## config.mk

```make
export PLATFORM = ihp-sg13g2
export DESIGN_NAME = switch_debounce
export DESIGN_NICKNAME = d
export VERILOG_FILES = /design/src/rtl/switch_pkg.sv /design/src/rtl/switch_debounce_sync_chain.sv /design/src/rtl/switch_debounce.sv
export SDC_FILE = /design/constraint.sdc
export NUM_CORES = 1
export LEC_CHECK = 0
export BUFFER_PORTS_ARGS = -buffer_cell sg13g2_buf_2
export CAP_MARGIN = 5
export CORE_AREA = 30 30 121 124
export CTS_CLUSTER_DIAMETER = 40
export CTS_CLUSTER_SIZE = 5
export DETAILED_ROUTE_END_ITERATION = 8
export DIE_AREA = 0 0 151 154
export PLACE_DENSITY = 0.85
export SLEW_MARGIN = 20
export SYNTH_ARGS = -nofsm -noshare
export SYNTH_HDL_FRONTEND = slang
export SYNTH_SLANG_ARGS = --single-unit
```

## constraint.sdc

```tcl
create_clock -name clk -period 2.3 [get_ports clk]
set_input_delay 0.115 -clock clk [delete_from_list [all_inputs] [get_ports clk]]
set_output_delay 0.115 -clock clk [all_outputs]
set_load 0.05 [all_outputs]
```

## src/rtl/switch_pkg.sv

```systemverilog
// Shared definitions for the key/switch input-conditioning stages.
// Holds the debounce FSM state encoding and the default settle time.
package switch_pkg;

    typedef enum logic [1:0] {
        IDLE     = 2'd0,
        SETTLING = 2'd1,
        COMMIT   = 2'd2
    } state_t;

    // 10 ms at 50 MHz.
    localparam int DEFAULT_DEBOUNCE_CYCLES = 500000;

endpackage : switch_pkg

```

## src/rtl/switch_debounce_sync_chain.sv

```systemverilog
// Per-bit flop pipeline that brings asynchronous inputs into the clk domain.
// There is no logic between stages, so each bit is an independent synchroniser.
module sync_chain #(
    parameter int WIDTH  = 8,
    parameter int STAGES = 2
) (
    input  logic             clk,
    input  logic             rst,
    input  logic [WIDTH-1:0] d,
    output logic [WIDTH-1:0] q
);

    logic [WIDTH-1:0] stages [STAGES];

    // NOTE: the whole chain is reset so no stale switch value survives rst;
    // the array is only STAGES entries deep, so a reset loop is cheap here.
    always_ff @(posedge clk) begin
        if (rst) begin
            for (int i = 0; i < STAGES; i++) begin
                stages[i] <= '0;
            end
        end else begin
            // NOTE: non-blocking assignments keep this a true shift register;
            // blocking ones would collapse every stage into a single flop.
            stages[0] <= d;
            for (int i = 1; i < STAGES; i++) begin
                stages[i] <= stages[i-1];
            end
        end
    end

    assign q = stages[STAGES-1];

endmodule : sync_chain

```

## src/rtl/switch_debounce.sv

```systemverilog
// Synchronises and debounces a slide-switch vector as a whole, presenting a
// glitch-free value, a one-cycle changed strobe and a settling status flag.
module switch_debounce
    import switch_pkg::*;
#(
    parameter int WIDTH           = 8,
    parameter int SYNC_STAGES     = 2,
    parameter int DEBOUNCE_CYCLES = DEFAULT_DEBOUNCE_CYCLES
) (
    input  logic             clk,
    input  logic             rst,
    input  logic [WIDTH-1:0] sw,
    input  logic             hold,
    output logic [WIDTH-1:0] a_stable,
    output logic             changed,
    output logic             settling
);

    localparam int               CNT_W    = $clog2(DEBOUNCE_CYCLES);
    localparam logic [CNT_W-1:0] CNT_LAST = CNT_W'(DEBOUNCE_CYCLES - 1);

    logic [WIDTH-1:0] sync;
    logic [WIDTH-1:0] cand;
    logic [CNT_W-1:0] cnt;
    state_t           state;

    sync_chain #(
        .WIDTH  (WIDTH),
        .STAGES (SYNC_STAGES)
    ) u_sync_chain (
        .clk (clk),
        .rst (rst),
        .d   (sw),
        .q   (sync)
    );

    always_ff @(posedge clk) begin
        if (rst) begin
            state    <= IDLE;
            cand     <= '0;
            cnt      <= '0;
            a_stable <= '0;
            changed  <= 1'b0;
            settling <= 1'b0;
        end else begin
            changed <= 1'b0;
            unique case (state)
                IDLE: begin
                    if (sync != a_stable) begin
                        cand     <= sync;
                        cnt      <= '0;
                        state    <= SETTLING;
                        settling <= 1'b1;
                    end
                end
                SETTLING: begin
                    // A change on sync restarts the settle, even on the terminal count.
                    if (sync != cand) begin
                        cand <= sync;
                        cnt  <= '0;
                    end else if (cnt != CNT_LAST) begin
                        cnt <= cnt + CNT_W'(1);
                    end else if (!hold) begin
                        state    <= COMMIT;
                        settling <= 1'b0;
                    end
                end
                COMMIT: begin
                    state <= IDLE;
                    if (cand != a_stable) begin
                        a_stable <= cand;
                        changed  <= 1'b1;
                    end
                end
                default: begin
                    state    <= IDLE;
                    settling <= 1'b0;
                end
            endcase
        end
    end

endmodule : switch_debounce

```

==> results.yml, run 1 <==
clocking:
  htreeDepth: 3
  cts_buffers: 9
  cts_tree: "done"
  clk_pin_slew_worst_paths_ns: 0.05
  cts_setup_buffers: 0
  cts-resized-gates: 0
  cts.sinks: 55
  cts_hold_buf: 0
  clockRootBuffer: "buf_4"
  clkLatencyLatePin_ns: 0.23
  clock_path_buffers: 2
power_and_ir_drop:
  intPower_mw: 1.509
  p_per_area_nw_per_um2: 306.3
  power_switching_uw: 270.0
  swShare_pct: 15.18
  power_frac_clock_pct: 18.6
  p_leak_nw: 177.1
  seq_power_share_pct: 74.6
  vdd_drop_max_mv: 4.437
  combPwrFrac_pct: 6.8
timing:
  worstMarginPinSlew_ns: 0.4827
  finalHoldViolations: 0
  fmax_ghz: 0.5608
  rsz0062_at_grt: "false"
  drv_fanout: 0
  setup_tns_ns: 0
  whs_ns: 0.02580
  relSlewSlack_pct: 80.75
  fin_crit_sh_pct: 77.52
  finalCriticalPeriod_ns: 1.783
  fin_skew_ns: 0.007373
  finalSetupViolCount: 0
  report.final.slew_viol_count: 0
floorplanning:
  pin_count: 21
  coreArea_um2: 8230
  rows: 24
  taps: 0
  chipHeight_um: 154
  start_util_pct: 62.30
  die_area_um2: 23250
  die_w_um: 151
synthesis:
  synth_seq_area_share_pct: 52.55
  ys_seq_elements: 55
  netlist_instances: 298
  syn_area_per_cell_um2: 17.21
  synth_flop_cell: "dfrbpq_1"
  ys_types: 31
  syn_area_um2: 5127
  yosys_warnings: 1
flow_run:
  cap_violations: 0
cells_and_area:
  syn2layout_area_growth_pct: 13.27
  drive_gt1_share_pct: 10.65
  most-common-layout-cells: "dfrbpq_1 (55), tiehi (55), a21oi_1 (26), nand2b_1 (24)"
  seqCellArea_um2: 2694
  nFillCells: 381
  diodes: 0
  multi_input_area_um2: 2183
  num-nets-final: 397
critical_path:
  worstSetupEndpointType: "flip-flop"
  crit_slowest_cell: "nor4_2"
  worstSetupPathType: "reg2reg"
  cp.required_ns: 2.40
  critical_path.top_delay_family: "simple AND/OR/NAND/NOR gates"
  cp_slowest_stage_delay_ns: 0.37
  r2r_cells: 7
  crit_fanout: 8
  cp.depth: 7
  arrival_ns: 1.88
  path_buf_inv: 1
  cp_cell_sequence: "xnor2_1 > nand4_1 > nor4_2 > nor3_2 > or2_1 > buf_1 > a21oi_2"
  startpoint_type: "flip-flop"
route:
  wl_metal4_um: 207
  wl_per_cell_um: 19.94
  vias: 2126
  drt_first_iter_violations: 134
  firstDrtPassIters: 4
  wl_metal3_um: 3359
  drc: 0
  routed_via_density: 5.522
  drtAntennaViolNets: 0
  wl_metal2_um: 4110
  wl_um: 7677
placement:
  dp_hpwl_um: 6091
  io_buffers: 20
  gp_congestion: 0.4933
global_route:
  grt_max_degree: 9
  antenna_found_initial: 0
  grt_pass1_vias: 2142
  grt_pass1_wl_um: 12430
  grt_use_total_pct: 4.689
  overflow: 0
hold_path:
  hold_path.class: "in2reg"
  hold_depth: 2
status:
  outcome: "finished, final reports clean"
## routing by layer
layer   up-vias  global-route usage [%]  part of all wire [%]
Metal1     1169                       -                     -
Metal2      916                   11.60                    54
Metal3       41                   7.491                    44
Metal4        0                 0.05831                   2.7
Metal5        -                       0                     0
## through the flow
step | worst slack, ns | area [µm²] | total power [mW] | utilization (%) | cells
after floorplan | 0.9177 | 5519 | 1.441 | - | 352
after global placement | 0.5987 | 5672 | 1.459 | 68.92 | 375
final | 0.5170 | 5808 | 1.779 | 70.57 | 385
after CTS | 0.5280 | 5808 | 1.790 | 70.57 | 385
after global routing | 0.4226 | 5808 | 1.832 | 70.57 | 385
after detailed placement | 0.5509 | 5672 | 1.463 | 68.92 | 375
## synth_stat cells (5+ instances only)
| library cell | n | share of area (%) |
|---|---|---|
| buf_1 | 8 | 1.1 |
| xnor2_1 | 13 | 3.7 |
| o21ai_1 | 5 | 0.88 |
| inv_1 | 18 | 1.9 |
| a21oi_1 | 26 | 4.6 |
| nor4_1 | 9 | 1.9 |
| nand4_1 | 7 | 1.5 |
| dfrbpq_1 | 55 | 53 |
| and2_1 | 7 | 1.2 |
| nand3_1 | 17 | 3.0 |
| nor2b_1 | 22 | 3.9 |
| a21oi_2 | 10 | 2.8 |
| a21o_1 | 13 | 3.2 |
| nand2_1 | 22 | 3.1 |
| xor2_1 | 8 | 2.3 |
| nor2_1 | 7 | 0.99 |
| nand2b_1 | 24 | 4.2 |
## worst paths after layout
check | from | endpoint | slack, ns
worst max register to register | cand[5] | cnt[18] | 0.52
worst min-delay path | hold | state[1] | 0.03
worst max-delay path | cand[5] | cnt[18] | 0.52
worst min register to register | u_sync_chain.stages[0][1] | u_sync_chain.stages[0][9] | 0.26
## layout make-up
class | instances | area share, %
Clock buffer | 9 | 2.249
Sequential cell | 55 | 46.39
Multi-Input combinational cell | 211 | 37.58
Clock inverter | 1 | 0.09372
Tie cell | 55 | 6.873
Inverter | 18 | 1.687
Timing Repair Buffer | 36 | 5.123
## power by group through the flow
stage	logic, mW	registers (mW)	clock network [mW]
after floorplan	0.0971	1.34	0
after global placement	0.115	1.34	0
after detailed placement	0.119	1.34	0
after CTS	0.119	1.33	0.345
after global routing	0.134	1.33	0.372
final	0.121	1.33	0.330
## state kept, by name, indices dropped and copies added (netlist names)
| register | count |
|---|---|
| cand | 8 |
| u_sync_chain.stages | 16 |
| changed | 1 |
| settling | 1 |
| a_stable | 8 |
| state | 2 |
| cnt | 19 |
## cell families (layout without fill, tap and decap cells)
group / Yosys count / in the layout / share of synthesized area, %
and+or+nand+nor: 133 / 133 / 24.17
DFF: 55 / 55 / 52.55
xor gates and xnor gates: 21 / 21 / 5.945
other: 1 / 55 / 0.1415
AOI/OAI and AO/OA: 56 / 56 / 12.10
buffers and inverters: 31 / 64 / 4.742
muxes: 1 / 1 / 0.3539
Note: power is estimated with default switching activity, not from simulation.
==> run 2, diff against run 1 <==
Settings changed: CORE_AREA 30 30 121 124 to 30 30 125 128, DIE_AREA 0 0 151 154 to 0 0 155 158, PLACE_DENSITY 0.85 to 0.79.
Clock period 2.3 ns to 1.7 ns, I/O delays scaled along.
==> run 2 against run 1 <==
  * Critical path depth is the same
  * Largest power group unchanged
  * Sequential power grew 35%
  * Register-to-register slack got worse by 0.37 ns
  * Clock-buffer cell count unchanged
  * First-iteration DRC count fell by 1.5%
  * Clock power grew 40%
  * Cell area is 3.3% higher
  * Wire length increased by 4.8%
  * Worst setup slack got worse by 0.37 ns
  * Utilization is 3.4 points lower
  * Sequential cell count did not move
==> results.yml, run 2 (synthesis results as in run 1) <==
cells_and_area:
  reg_top3: "cnt x19, u_sync_chain.stages x16"
  largest_reg_flops: 19
  num-nets-final: 411
  diodes: 0
  syn2layout_area_growth_pct: 17.02
  regMostFlops: "cnt"
  drive_gt1_share_pct: 10.78
  most-common-layout-cells: "dfrbpq_1 (55), tiehi (55), a21oi_1 (26), nand2b_1 (24)"
route:
  wl_per_cell_um: 20.16
  drc: 0
  vias: 2148
  wl_metal4_um: 174
  firstDrtPassIters: 4
  wl_metal3_um: 3574
  wl_um: 8045
  wl_metal2_um: 4296
  drt_first_iter_violations: 132
  routed_via_density: 5.383
  drtAntennaViolNets: 0
clocking:
  clkLatencyLatePin_ns: 0.23
  clock_path_buffers: 2
  clockRootBuffer: "buf_4"
  cts_buffers: 9
  cts_tree: "done"
  clk_pin_slew_worst_paths_ns: 0.05
  htreeDepth: 3
  cts-resized-gates: 0
  cts.sinks: 55
hold_path:
  hold_path.class: "in2reg"
  hold_depth: 3
power_and_ir_drop:
  vdd_drop_max_mv: 2.505
  p_leak_nw: 210.0
  p_per_area_nw_per_um2: 405.9
floorplanning:
  rows: 25
  die_w_um: 155
  taps: 0
  coreArea_um2: 8936
  start_util_pct: 57.38
  chipHeight_um: 158
  pin_count: 21
  die_area_um2: 24490
timing:
  finalHoldViolations: 0
  fin_skew_ns: 0.006477
  worstMarginPinSlew_ns: 0.3411
  whs_ns: 0.1495
  fmax_ghz: 0.6426
  rsz0062_at_grt: "false"
  finalSetupViolCount: 0
  setup_tns_ns: 0
  finalCriticalPeriod_ns: 1.556
  fin_crit_sh_pct: 91.54
  report.final.slew_viol_count: 0
  drv_fanout: 0
  setup_ws_ns: 0.1438
  relSlewSlack_pct: 86.40
global_route:
  grt_pass1_wl_um: 13170
  grt_pass1_vias: 2216
  antenna_found_initial: 0
  grt_max_degree: 9
  grt_use_total_pct: 4.798
  overflow: 0
placement:
  pre_cts_ws_ns: 0.1686
  gp_congestion: 0.5011
  io_buffers: 20
  dp_hpwl_um: 6123
flow_run:
  cap_violations: 0
critical_path:
  r2r_slack_ns: 0.14
  cp_slowest_stage_delay_ns: 0.27
  timing.rr.start: "cand[4]"
  crit_start: "cand[4]"
  worstReg2RegEnd: "cnt[5]"
  startpoint_type: "flip-flop"
  cp_cell_sequence: "xnor2_1 > nand4_1 > nor4_2 > nor3_2 > or2_1 > buf_4 > a21oi_1"
  worstSetupEndpointType: "flip-flop"
  r2r_cells: 7
  cp.required_ns: 1.81
  critical_path.top_delay_family: "simple AND/OR/NAND/NOR gates"
  crit_slowest_cell: "nor4_2"
  crit_fanout: 8
  cp.depth: 7
  path_buf_inv: 1
  arrival_ns: 1.66
  worstSetupEndpoint: "cnt[5]"
  worstSetupPathType: "reg2reg"
status:
  outcome: "finished, final reports clean"
==> run 2: final cells by class <==
cell class / count / area, µm²
clock buffers: 9 / 130.6
repair buffers: 50 / 489.9
multi-input cells: 211 / 2183
fillers: 439 / 2936
tie cells: 55 / 399.2
flip-flops and latches: 55 / 2694
clock inverters: 1 / 5.443
inverters: 18 / 97.98
==> run 2: stage by stage <==
stage	util (%)	instances	cell area (µm²)	power (mW)
floorplan	-	352	5519	1.950
global placement	63.98	380	5717	1.981
detailed placement	63.98	380	5717	1.984
CTS	67.15	399	6000	2.452
global route	67.15	399	6000	2.522
finish	67.15	399	6000	2.436
==> run 2: timing repair <==
item	in CTS	in global routing
endpoints found under the hold margin	9	0
setup buffers	0	0
hold buffers	9	0
==> run 2: tightest hold or removal path, stage by stage <==
cell	delay (ns)
buf_2	0.06
buf_1	0.15
a21oi_1	0.05
==> run 2: worst min path at each step <==
stage | from | to | slack [ns]
after global routing | rst | a_stable[4] | 0.14
final | rst | cand[0] | 0.15
after CTS | rst | cand[0] | 0.14
after detailed placement | hold | state[1] | 0.24
after global placement | hold | state[1] | 0.23
after floorplan | hold | state[1] | 0.15
==> run 2: power by group <==
group | switching [mW] | internal (mW) | total [mW]
sequential | 0.0159 | 1.78 | 1.79
combinational | 0.101 | 0.0798 | 0.181
clock | 0.264 | 0.197 | 0.461
==> run 2: layer usage <==
metal | vias up | share of wire, % | global-route usage [%]
Metal5 | - | 0 | 0
Metal4 | 0 | 2.2 | 0
Metal3 | 25 | 44 | 7.562
Metal2 | 918 | 53 | 12.17
Metal1 | 1205 | - | -
==> run 3, diff against run 2 <==
Settings changed: CTS_BUF_LIST set to sg13g2_buf_16.
==> run 3 against run 2 <==
  * Via count down 0.74%
  * Utilization grew 1.5 points
  * Die area is the same
  * Clock-buffer cell count stayed put
  * Worst hold slack lost 0.079 ns
  * Clock skew shrank 0.0025 ns
  * First-iteration DRC count rose by 6.8%
==> results.yml, run 3 (synthesis results as in run 1) <==
floorplanning:
  die_w_um: 155
  pin_count: 21
  chipHeight_um: 158
  coreArea_um2: 8936
  die_area_um2: 24490
  rows: 25
  taps: 0
  start_util_pct: 57.38
power_and_ir_drop:
  vdd_drop_max_mv: 2.792
  power_switching_uw: 474.0
  p_leak_nw: 207.6
  power_frac_clock_pct: 36.4
  combPwrFrac_pct: 5.4
  seq_power_share_pct: 58.2
  intPower_mw: 2.629
  p_per_area_nw_per_um2: 506.2
  swShare_pct: 15.27
timing:
  worstMarginPinSlew_ns: 0.3458
  relSlewSlack_pct: 86.21
  finalCriticalPeriod_ns: 1.561
  finalSetupViolCount: 0
  fmax_ghz: 0.6405
  rsz0062_at_grt: "false"
  report.final.slew_viol_count: 0
  setup_tns_ns: 0
  fin_crit_sh_pct: 91.85
  fin_skew_ns: 0.004022
  finalHoldViolations: 0
  drv_fanout: 0
cells_and_area:
  syn2layout_area_growth_pct: 19.57
  most-common-layout-cells: "dfrbpq_1 (55), tiehi (55), a21oi_1 (26), nand2b_1 (24)"
  largest_reg_flops: 19
  reg_top3: "cnt x19, u_sync_chain.stages x16"
  regMostFlops: "cnt"
  diodes: 0
  num-nets-final: 402
  drive_gt1_share_pct: 11.03
  fin_util_pct: 68.61
  stdcell_area_um2: 6131
critical_path:
  timing.rr.start: "u_sync_chain.stages[0][12]"
  crit_start: "u_sync_chain.stages[0][12]"
  cp.required_ns: 1.74
  worstSetupEndpointType: "flip-flop"
  crit_fanout: 8
  arrival_ns: 1.60
  startpoint_type: "flip-flop"
  worstSetupPathType: "reg2reg"
global_route:
  antenna_found_initial: 0
  grt_max_degree: 9
  grt_use_total_pct: 4.811
  grt_pass1_vias: 2210
  grt_pass1_wl_um: 13120
  overflow: 0
hold_path:
  min-delay-start: "hold"
  hold_path.class: "in2reg"
route:
  routed_via_density: 5.467
  wl_per_cell_um: 20.47
  drt_first_iter_violations: 141
  wl_um: 7983
  drtAntennaViolNets: 0
  drc: 0
  firstDrtPassIters: 4
  vias: 2132
clocking:
  clockRootBuffer: "buf_16"
  cts.sinks: 55
  htreeDepth: 3
  cts_tree: "done"
  clock_path_buffers: 2
  clkLatencyLatePin_ns: 0.16
  cts_hold_buf: 0
  cts_buffers: 9
  cts_setup_buffers: 0
  cts-resized-gates: 0
  clk_pin_slew_worst_paths_ns: 0.02
placement:
  placed_cell_area_um2: 5717
  dp_hpwl_um: 6123
  io_buffers: 20
  gp_congestion: 0.5011
status:
  outcome: "finished, final reports clean"
flow_run:
  cap_violations: 0
-- run 3: cell count changes in the layout (fill, tap and decap cells not counted) --
cell and delta:
dlygate4sd3_1 -9, buf_16 +9, buf_4 -9
-- run 3: power groups by stage --
stage / Clock (mW) / Sequential, mW / Combinational (mW)
final: 1.13 / 1.81 / 0.169
after global routing: 1.19 / 1.81 / 0.188
after CTS: 1.15 / 1.81 / 0.166
after detailed placement: 0 / 1.82 / 0.165
after global placement: 0 / 1.82 / 0.163
after floorplan: 0 / 1.82 / 0.131
-- run 3: metrics by stage --
stage	hold WS, ns	setup WS [ns]	power, mW	std cells
floorplan	0.1457	0.3177	1.950	352
global placement	0.2347	0.1857	1.981	380
detailed placement	0.2400	0.1686	1.984	380
CTS	0.05012	0.1398	3.118	390
global route	0.05385	0.01217	3.187	390
finish	0.07047	0.1386	3.103	390
-- run 3: worst paths after layout --
path                                to  slack (ns)  cells past startpoint
max reg2reg                     cnt[5]        0.14                      7
min                           state[1]        0.07                      2
max                             cnt[5]        0.14                      7
min reg2reg  u_sync_chain.stages[0][9]        0.26                      1
-- run 3: layout make-up --
type	count	area, µm²
fillers	424	2805
flip-flops and latches	55	2694
multi-input cells	211	2183
clock buffers	9	408.2
tie cells	55	399.2
repair buffers	41	342.9
inverters	18	97.98
clock inverters	1	5.443
-- run 3: critical path, stage by stage, from the launching register on --
cell and delay, ns:
dfrbpq_1 0.24, xnor2_1 0.12, nand4_1 0.23, nor4_2 0.27, nor3_2 0.10, or2_1 0.25, buf_4 0.16, a21oi_1 0.07
-- run 3: routing by layer --
metal	routed length (µm)	global-route usage, %	up-vias	share of wire [%]
Metal4	72	0	0	0.90
Metal5	0	0	-	0
Metal3	3582	7.663	19	45
Metal2	4328	12.09	924	54
Metal1	-	-	1189	-
